File: src/rtl/block_expand.sv
// Block-floating-point expander: applies a per-frame left-shift exponent to each sample
// and reduces to OUT_W bits. Define BLOCK_EXPAND_SAT_EN to saturate instead of wrap.
module block_expand #(
   parameter int IN_W      = 10,
   parameter int OUT_W     = 16,
   parameter int EXP_W     = 3,
   parameter int FRAME_LEN = 16
) (
   input  logic                    mclk,
   input  logic                    i_rst_n,
   input  logic                    i_vld,
   input  logic                    i_sof,
   input  logic [EXP_W-1:0]        i_exp,
   input  logic signed [IN_W-1:0]  i_data,
   output logic                    o_vld,
   output logic                    o_sof,
   output logic signed [OUT_W-1:0] o_data,
   output logic                    o_ovf,
   output logic                    o_err
);

   localparam int CNT_W = $clog2(FRAME_LEN);

   typedef enum logic {IDLE, RUN} state_e;

   state_e                   state_q;
   logic [CNT_W-1:0]         cnt_q;
   logic [EXP_W-1:0]         exp_q;

   logic                     s1_vld_q;
   logic                     s1_sof_q;
   logic                     s1_err_q;
   logic signed [IN_W-1:0]   s1_data_q;
   logic [EXP_W-1:0]         s1_shf_q;

   logic                     o_vld_q;
   logic                     o_sof_q;
   logic signed [OUT_W-1:0]  o_data_q;
   logic                     o_ovf_q;
   logic                     o_err_q;

   logic                     accept_d;
   logic                     err_d;
   logic [EXP_W-1:0]         shf_d;
   logic signed [OUT_W-1:0]  res_d;
   logic                     ovf_d;

   // A sof always restarts a frame; a non-sof sample is only legal inside a frame.
   always_comb begin
      accept_d = i_vld & (i_sof | (state_q == RUN));
      err_d    = i_vld & (i_sof == (state_q == RUN));
      shf_d    = i_sof ? i_exp : exp_q;
   end

`ifdef BLOCK_EXPAND_SAT_EN
   localparam int WIDE_W = IN_W + (2 ** EXP_W) - 1;
   localparam int EXT_W  = (WIDE_W > OUT_W) ? WIDE_W : OUT_W;
   localparam logic signed [EXT_W-1:0] MAX_V = {{(EXT_W-OUT_W+1){1'b0}}, {(OUT_W-1){1'b1}}};
   localparam logic signed [EXT_W-1:0] MIN_V = {{(EXT_W-OUT_W+1){1'b1}}, {(OUT_W-1){1'b0}}};

   logic signed [EXT_W-1:0] wide;

   // NOTE: every always_comb output gets a value on every path, so no latch is inferred.
   always_comb begin
      wide  = EXT_W'(s1_data_q) <<< s1_shf_q;
      res_d = wide[OUT_W-1:0];
      ovf_d = 1'b0;
      if (wide > MAX_V) begin
         res_d = {1'b0, {(OUT_W-1){1'b1}}};
         ovf_d = 1'b1;
      end else if (wide < MIN_V) begin
         res_d = {1'b1, {(OUT_W-1){1'b0}}};
         ovf_d = 1'b1;
      end
   end
`else
   // Shifting at OUT_W width yields exactly the low OUT_W bits of the full-width result.
   always_comb begin
      res_d = OUT_W'(s1_data_q) <<< s1_shf_q;
      ovf_d = 1'b0;
   end
`endif

   // NOTE: sequential state uses non-blocking assignments so every register samples pre-edge values.
   always_ff @(posedge mclk) begin
      if (!i_rst_n) begin
         state_q   <= IDLE;
         cnt_q     <= '0;
         exp_q     <= '0;
         s1_vld_q  <= 1'b0;
         s1_sof_q  <= 1'b0;
         s1_err_q  <= 1'b0;
         s1_data_q <= '0;
         s1_shf_q  <= '0;
         o_vld_q   <= 1'b0;
         o_sof_q   <= 1'b0;
         o_data_q  <= '0;
         o_ovf_q   <= 1'b0;
         o_err_q   <= 1'b0;
      end else begin
         if (i_vld) begin
            if (i_sof) begin
               state_q <= RUN;
               cnt_q   <= CNT_W'(1);
               exp_q   <= i_exp;
            end else if (state_q == RUN) begin
               if (cnt_q == CNT_W'(FRAME_LEN - 1)) begin
                  state_q <= IDLE;
                  cnt_q   <= '0;
               end else begin
                  cnt_q <= cnt_q + CNT_W'(1);
               end
            end
         end

         s1_vld_q  <= accept_d;
         s1_sof_q  <= i_vld & i_sof;
         s1_err_q  <= err_d;
         s1_data_q <= i_data;
         s1_shf_q  <= shf_d;

         o_vld_q <= s1_vld_q;
         o_sof_q <= s1_vld_q & s1_sof_q;
         o_ovf_q <= s1_vld_q & ovf_d;
         o_err_q <= s1_err_q;
         if (s1_vld_q) begin
            o_data_q <= res_d;
         end
      end
   end

   assign o_vld  = o_vld_q;
   assign o_sof  = o_sof_q;
   assign o_data = o_data_q;
   assign o_ovf  = o_ovf_q;
   assign o_err  = o_err_q;

endmodule
File: config.mk
export PLATFORM = ihp-sg13g2
export DESIGN_NAME = block_expand
export DESIGN_NICKNAME = d
export VERILOG_FILES = /design/src/rtl/block_expand.sv
export SDC_FILE = /design/constraint.sdc
export NUM_CORES = 1
export LEC_CHECK = 0
export BUFFER_PORTS_ARGS = -buffer_cell sg13g2_buf_2
export CAP_MARGIN = 20
export CORE_MARGIN = 18
export CORE_UTILIZATION = 55
export CTS_CLUSTER_SIZE = 4
export DETAILED_ROUTE_END_ITERATION = 16
export PLACE_DENSITY = 0.8
export SLEW_MARGIN = 20
export SYNTH_ARGS = -nofsm -noshare
export SYNTH_HDL_FRONTEND = slang
export SYNTH_SLANG_ARGS = --single-unit
File: constraint.sdc
create_clock -name mclk -period 1.9 [get_ports mclk]
set_clock_uncertainty 0.15 [all_clocks]
set_input_delay 0.285 -clock mclk [delete_from_list [all_inputs] [get_ports mclk]]
set_output_delay 0.285 -clock mclk [all_outputs]
set_load 0.01 [all_outputs]
Yosys cells after proc, flatten, opt, wreduce, memory -nomap -nowiden
Cells that the tools add are included.
{"block": "word_totals", "reg_bits": 43, "inputBits": 17, "out_inout_bits": 20}
{"block": "op_classes", "addsub": 1, "eq_ne": 2, "shift": 1, "n_mux": 7, "n_bitwise": 5, "reduce_logical": 2}
{"operator": "$sshl 10x3->16", "count": 1}
{"operator": "$mux 4", "count": 3}
{"operator": "$add 4x1->4 const B", "count": 1}
{"operator": "$and 1x1->1", "count": 4}
{"operator": "$eq 4x4->1 const B", "count": 1}
{"operator": "$mux 1", "count": 3}
{"operator": "$mux 3", "count": 1}
{"operator": "$reduce_and 2->1", "count": 1}
{"operator": "$reduce_bool 2->1", "count": 1}
{"operator": "$eq 1x1->1", "count": 1}
{"operator": "$or 1x1->1", "count": 1}

Longest topological paths before layout
Gate-level depths: netlist of the first run.
{"block": "logic_depth", "depth_word": 4, "mapped_depth": 6, "ltp_nobuf": 4}

Worst setup path after synthesis of the first run
OpenSTA, ideal clock, no wires.
{"block": "synth_timing", "kind": "in2reg", "from": "input port i_vld", "to": "register cnt_q[3]", "arrival_time_ns": 0.725, "required_time_ns": 1.631, "setup_slack_ns": 0.906, "stages": 5, "cell_sequence": "buf_4 -> nand4_1 -> nor2_1 -> xnor2_1 -> nor2_1"}
{"block": "synth_between", "elab_chain_len": 1}
{"element": "start, declared", "line_no": "11", "text": "input logic i_vld,"}
{"element": "$reduce_and 2->1 (no line)"}
{"element": "end signal, assigned", "line_no": "111", "text": "cnt_q <= cnt_q + CNT_W'(1);"}
{"element": "end, declared", "line_no": "27", "text": "logic [CNT_W-1:0] cnt_q;"}
Every way passes these cells.
A chain may end at the register's enable or synchronous reset.

Worst setup path in the final report of the first run
{"block": "layout_timing", "from": "register s1_shf_q[0]", "to": "register o_data_q[5], in the netlist o_data[5]"}
{"block": "layout_between", "elab_chain_len": 1}
{"element": "start, declared", "line_no": "34", "text": "logic [EXP_W-1:0] s1_shf_q;"}
{"element": "start signal, assigned", "line_no": "94", "text": "s1_shf_q <= '0;"}
{"element": "start signal, assigned", "line_no": "120", "text": "s1_shf_q <= shf_d;"}
{"element": "$sshl 10x3->16", "line_no": "79", "text": "res_d = OUT_W'(s1_data_q) <<< s1_shf_q;"}
{"element": "end signal, assigned", "line_no": "127", "text": "o_data_q <= res_d;"}
{"element": "end, declared", "line_no": "38", "text": "logic signed [OUT_W-1:0] o_data_q;"}
Every way passes these cells.

==> impl_metrics.json, run 1 <==
{
  "postPlaceCellArea_mm2": 0.00431,
  "yosys.area.top_type": "dfrbpq_1",
  "reg2reg_to": "o_data[5]$_SDFFE_PN0P_",
  "pwr_density_cell_mw_per_mm2": 402,
  "crit_path_end_kind": "flop",
  "slew-limit-headroom_pct": 90.8,
  "slew_violations": 0,
  "r2r_setup_slack_ps": 640,
  "post-route-cell-area_mm2": 0.00447,
  "first_pass_iters": 4,
  "drv_fanout": 0,
  "transition_time_of_the_tightest_slew_check_pin_ps": 231,
  "count_of_hold_fix_buffers_inserted_at_cts": 0,
  "place_hpwl_um": 4680,
  "critPathCapture": "o_data[5]$_SDFFE_PN0P_",
  "via_density_per_instance": 5.37,
  "die-area_mm2": 0.0141,
  "crit_path_start": "s1_shf_q[0]$_SDFF_PN0_",
  "antenna_found_initial": 0,
  "cts_num_sinks": 43,
  "crit_type": "flop to flop",
  "data_arrival_time_of_the_worst_path_ps": 1220,
  "share_of_the_cycle_needed_by_the_critical_path_after_routing_pct": 66.5,
  "avgRoutedWirePerCell_um": 20.2,
  "gr_ovfl_total": 0,
  "drt_drc_violations_left": 0,
  "drt_wl_total_um": 5900,
  "synth.lib_cells_used.distinct": 29,
  "finalNetCount": 306,
  "pre_cts_ws_ps": 652,
  "yosys.area_share.xor_xnor_pct": 0.385,
  "slowest_stage_delay_cp_ps": 300,
  "route.vias.total": 1569,
  "maximum_number_of_pins_on_one_net_before_global_route_repair": 9,
  "post-cts-setup-buffer-count": 0,
  "synth_cells": 201,
  "clockRootBuffer": "buf_4",
  "post_synth_design_cell_area_mm2": 0.00377,
  "p_leak_nw": 149,
  "synthesis.area_per_instance_um2": 18.8,
  "floorplan.initialDensity_pct": 57.9,
  "post_synthesis_compound_gate_area_fraction_pct": 10.6,
  "cell_breakdown_of_the_critical_path": "buf_1 -> mux4_1 -> and2_1 -> a21oi_1 -> a21oi_1",
  "cp_top_family": "multiplexers",
  "tritoncts": "built",
  "rows": 21,
  "postLayoutSetupSlackWorst_ps": 636,
  "worst_r2r_path_depth": 5,
  "worst_path_most_repeated_cell": "a21oi_1",
  "global_route_wire_length_before_repair_um": 9560,
  "die_width_um": 119,
  "share_of_final_layout_standard_cells_stronger_than_drive_strength_1_pct": 17.1,
  "htree_levels": 3,
  "timing.hold.worst.class": "input port to flop",
  "grt_setup_unrepaired": "false",
  "crit_path_start_kind": "flop",
  "post_cts.resized_instances": 0,
  "clk-insertion-delay-late_ps": 230,
  "grt_pass1_vias": 1609,
  "yosys.area.top_type_share_pct": 55.9,
  "synth_comb_area_leader": "simple AND/OR/NAND/NOR gates",
  "floorplan.io_pins": 37,
  "critical_path_buf_inv_count": 1,
  "worst-path-stages": 5,
  "crit_fanout": 8,
  "drt_iter0_drc": 75,
  "die-height_um": 119,
  "port_buffers": 35,
  "timing.max_cap.violations": 0,
  "ir_drop_mv": 5.40,
  "cts-buffers-inserted": 9,
  "timing.fmax_mhz": 791,
  "synth_warnings": 1,
  "postSynthRegisterBits": 43,
  "final_worst_path_period_need_ps": 1260,
  "final-hold-violation-count": 0,
  "finalSetupViolations": 0,
  "synth-simple-area-share_pct": 17.5,
  "status": "finished, final reports clean",
  "max-clock-path-buffers": 2,
  "dp_cells": 278,
  "final-instance-count-excl-fill": 292,
  "final_core_utilization_pct": 68.6,
  "placeableCoreArea_mm2": 0.00652,
  "area_added_between_synthesis_and_finish_pct": 18.5,
  "synth_seq_area_share_pct": 55.9,
  "cp_data_required_time_ps": 1850,
  "postRouteAntennaNets": 0,
  "n_tap_cell": 0,
  "setup-tns-final_ps": 0,
  "regToRegStartpoint": "s1_shf_q[0]$_SDFF_PN0_",
  "synth.mux.area_fraction_pct": 9.53,
  "grt.total_usage_pct": 6.10,
  "synth.top_cells.by_area": "dfrbpq_1, mux4_1, a21oi_1",
  "antennaDiodeCount": 0,
  "clock_pin_slew_on_the_worst_setup_and_hold_paths_ps": 40,
  "layout_common_cells": "dfrbpq_1, tiehi, buf_2, nor2_1, a21oi_1",
  "globalplace.congestion": 0.473,
  "worst_path_max_delay_cell": "mux4_1"
}
==> worst min-delay path by stage <==
stage                        start                      end  slack [ps]  cells after the start
2_1_floorplan  s1_sof_q$_SDFF_PN0_         o_sof$_SDFF_PN0_          90                      1
3_3_place_gp   s1_sof_q$_SDFF_PN0_         o_sof$_SDFF_PN0_         100                      1
4_1_cts                  i_data[8]  s1_data_q[8]$_SDFF_PN0_          50                      2
5_1_grt                  i_data[6]  s1_data_q[6]$_SDFF_PN0_          40                      2
6_report                 i_data[8]  s1_data_q[8]$_SDFF_PN0_          60                      2
3_5_place_dp   s1_sof_q$_SDFF_PN0_         o_sof$_SDFF_PN0_         100                      1
==> metrics by stage <==
step	hold slack, ps	total power, mW
floorplan	94.0	1.40
global placement	95.5	1.43
detailed placement	104	1.43
CTS	52.5	1.81
global route	40.7	1.87
finish	60.9	1.80
==> registers in the layout (all words and copies together) (netlist names), 3 cells and up <==
signal	cells
o_data	16
s1_data_q	10
cnt_q	4
exp_q	3
s1_shf_q	3
==> logic make-up (layout without fill, tap and decap cells) <==
group           Yosys count  count (layout)
flops                    43              43
simple gates             79              79
buf+inv                  20              69
compound gates           42              42
mux                      14              14
other cells               2              44
xor+xnor                  1               1
==> layout make-up <==
class	count	area [um2]
sequential	43	2110
fill	315	2050
multi-input combinational	136	1440
timing repair buffer	48	412
tie	44	319
clock buffer	9	131
inverter	7	38.1
clock inverter	5	27.2
==> metal layers <==
metal   vias up  track usage [%]  wire (um)
Metal3       44             8.67       2470
Metal1      852                -          -
Metal5        -                0          0
Metal4        0            0.304        243
Metal2      673             16.5       3190
==> report_power, final <==
part	switching, mW	internal [mW]
clock network	0.195	0.182
logic	0.0713	0.0637
registers	0.0194	1.27
==> cells in the mapped netlist <==
cell,instances
a21o_1,2
a21oi_1,20
a21oi_2,1
a22oi_1,4
and2_1,14
buf_1,6
buf_2,1
buf_4,2
buf_8,4
dfrbpq_1,43
inv_1,7
mux2_1,6
mux2_2,3
mux4_1,5
nand2_1,15
nand2_2,1
nand2b_1,6
nand3_1,7
nand3b_1,1
nand4_1,2
nor2_1,23
nor2b_1,2
nor2b_2,1
nor3_1,6
o21ai_1,15
or2_1,1
tiehi,1
tielo,1
xnor2_1,1
Note: power is estimated with default switching activity, not from simulation.
==> run 2: changes to the inputs <==
Clock period 1.9 ns to 1.2 ns, I/O delays scaled along.
==> impl_metrics.json, run 2 (synthesized netlist as in run 1, its figures left out) <==
{
  "status": "finished, final reports clean",
  "final-hold-violation-count": 0,
  "floorplan.initialDensity_pct": 57.9,
  "reg2reg_to": "o_data[15]$_SDFFE_PN0P_",
  "crit_type": "flop to flop",
  "n_tap_cell": 0,
  "finalNetCount": 323,
  "port_buffers": 35,
  "crit_path_start": "s1_shf_q[0]$_SDFF_PN0_",
  "slew_violations": 0,
  "share_of_the_cycle_needed_by_the_critical_path_after_routing_pct": 90.3,
  "pre_cts_ws_ps": 58.5,
  "tritoncts": "built",
  "place_hpwl_um": 4730,
  "regToRegStartpoint": "s1_shf_q[0]$_SDFF_PN0_",
  "worst_r2r_path_depth": 5,
  "ir_drop_mv": 4.03,
  "finalSetupViolations": 0,
  "drt_iter0_drc": 140,
  "postPlaceCellArea_mm2": 0.00435,
  "timing.max_cap.violations": 0,
  "pwr_density_cell_mw_per_mm2": 610,
  "clock_pin_slew_on_the_worst_setup_and_hold_paths_ps": 40,
  "comb_power_share_pct": 8.4,
  "avgRoutedWirePerCell_um": 19.7,
  "cts_num_sinks": 43,
  "floorplan.io_pins": 37,
  "hold_slack_ps": 16.4,
  "routed-wl-metal4_um": 150,
  "post-route-cell-area_mm2": 0.00470,
  "cp_data_required_time_ps": 1140,
  "worst_path_max_delay_cell": "dfrbpq_2",
  "crit_path_start_kind": "flop",
  "rows": 21,
  "layout_common_cells": "tiehi, dfrbpq_1, buf_2, nor2_1, a21oi_1",
  "data_arrival_time_of_the_worst_path_ps": 1030,
  "clk-insertion-delay-late_ps": 220,
  "gr_ovfl_total": 0,
  "metal2Wirelength_um": 3430,
  "swShare_pct": 15.7,
  "die-height_um": 119,
  "grt_pass1_vias": 1688,
  "fillerInstances": 303,
  "timing.hold.worst.class": "input port to flop",
  "crit_fanout": 7,
  "die-area_mm2": 0.0141,
  "p_leak_nw": 138,
  "p_sw_mw": 0.450,
  "slowest_stage_delay_cp_ps": 250,
  "r2r_setup_slack_ps": 120,
  "worstHoldStart": "i_rst_n",
  "transition_time_of_the_tightest_slew_check_pin_ps": 201,
  "sequentialPowerShare_pct": 71.1,
  "clockRootBuffer": "buf_4",
  "crit_path_end_kind": "flop",
  "layout_commonest_cell": "tiehi",
  "min_to": "o_data[12]$_SDFFE_PN0P_",
  "drt_drc_violations_left": 0,
  "slew-limit-headroom_pct": 92.0,
  "area_added_between_synthesis_and_finish_pct": 24.8,
  "first_pass_iters": 4,
  "dr_wl_metal3_um": 2500,
  "largest_register_ff_count": 16,
  "final_worst_path_period_need_ps": 1080,
  "via_density_per_instance": 5.17,
  "antennaDiodeCount": 0,
  "cell_breakdown_of_the_critical_path": "buf_1 -> nand3_1 -> mux2_1 -> nor2_1 -> nor3_1",
  "setup-tns-final_ps": 0,
  "route.vias.total": 1598,
  "antenna_found_initial": 0,
  "postRouteAntennaNets": 0,
  "cts-buffers-inserted": 9,
  "placeableCoreArea_mm2": 0.00652,
  "max-clock-path-buffers": 2,
  "drv_fanout": 0,
  "worst_hold_path.num_cells": 3,
  "grt.total_usage_pct": 6.39,
  "die_width_um": 119,
  "cellInternalPower_mw": 2.42,
  "postLayoutSetupSlackWorst_ps": 116,
  "final_core_utilization_pct": 72.2,
  "timing.fmax_mhz": 923,
  "share_of_final_layout_standard_cells_stronger_than_drive_strength_1_pct": 16.8,
  "drt_wl_total_um": 6080,
  "globalplace.congestion": 0.475,
  "grt_setup_unrepaired": "false",
  "htree_levels": 3,
  "clock_power_share_pct": 20.5,
  "maximum_number_of_pins_on_one_net_before_global_route_repair": 9,
  "global_route_wire_length_before_repair_um": 10200
}
-- run 2: how the worst max path moves through the flow --
| stage | cells past startpoint | to | slack (ps) |
|---|---|---|---|
| 2_1_floorplan | 5 | o_data[6]$_SDFFE_PN0P_ | 230 |
| 3_3_place_gp | 5 | o_data[6]$_SDFFE_PN0P_ | 80 |
| 3_5_place_dp | 5 | o_data[6]$_SDFFE_PN0P_ | 60 |
| 4_1_cts | 5 | o_data[6]$_SDFFE_PN0P_ | 50 |
| 5_1_grt | 5 | o_data[15]$_SDFFE_PN0P_ | 30 |
| 6_report | 5 | o_data[15]$_SDFFE_PN0P_ | 120 |
-- run 2: power groups by stage --
stage | Clock [mW] | Sequential, mW | Combinational, mW
final | 0.589 | 2.04 | 0.241
after global routing | 0.671 | 2.04 | 0.269
after CTS | 0.608 | 2.04 | 0.239
after detailed placement | 0 | 2.06 | 0.215
after global placement | 0 | 2.06 | 0.210
after floorplan | 0 | 2.06 | 0.155
-- run 2: area by class of cell --
class / instances / area (um2) / share of cell area, %
Sequential cell: 43 / 2110 / 44.8
Timing Repair Buffer: 65 / 646 / 13.7
Tie cell: 44 / 319 / 6.79
Inverter: 7 / 38.1 / 0.810
Clock buffer: 9 / 131 / 2.78
Clock inverter: 5 / 27.2 / 0.578
Multi-Input combinational cell: 136 / 1440 / 30.5
-- run 2: what timing repair did --
action	4_1_cts	5_1_grt
setup buffers	0	0
hold buffers	12	0
endpoints found under the hold margin	12	0
setup endpoints to repair	0	7
resized for setup	0	1
-- run 2: layer usage --
metal | track usage [%] | share of wire [%] | vias to the layer above
Metal1 | - | - | 891
Metal2 | 17.5 | 56 | 667
Metal3 | 9.16 | 41 | 40
Metal4 | 0 | 2.5 | 0
Metal5 | 0 | 0 | -
-- run 2: metrics by stage --
step           instances  power [mW]
2_1_floorplan        243        2.21
3_3_place_gp         283        2.27
3_5_place_dp         283        2.28
4_1_cts              309        2.88
5_1_grt              309        2.98
6_report             309        2.87
-- run 2: critical path, delay by kind of cell, from the launching register on --
| kind | cells | cell delay [ps] |
|---|---|---|
| buffers and inverters | 1 | 150 |
| and+or+nand+nor | 3 | 240 |
| muxes | 1 | 160 |
| DFF | 1 | 250 |
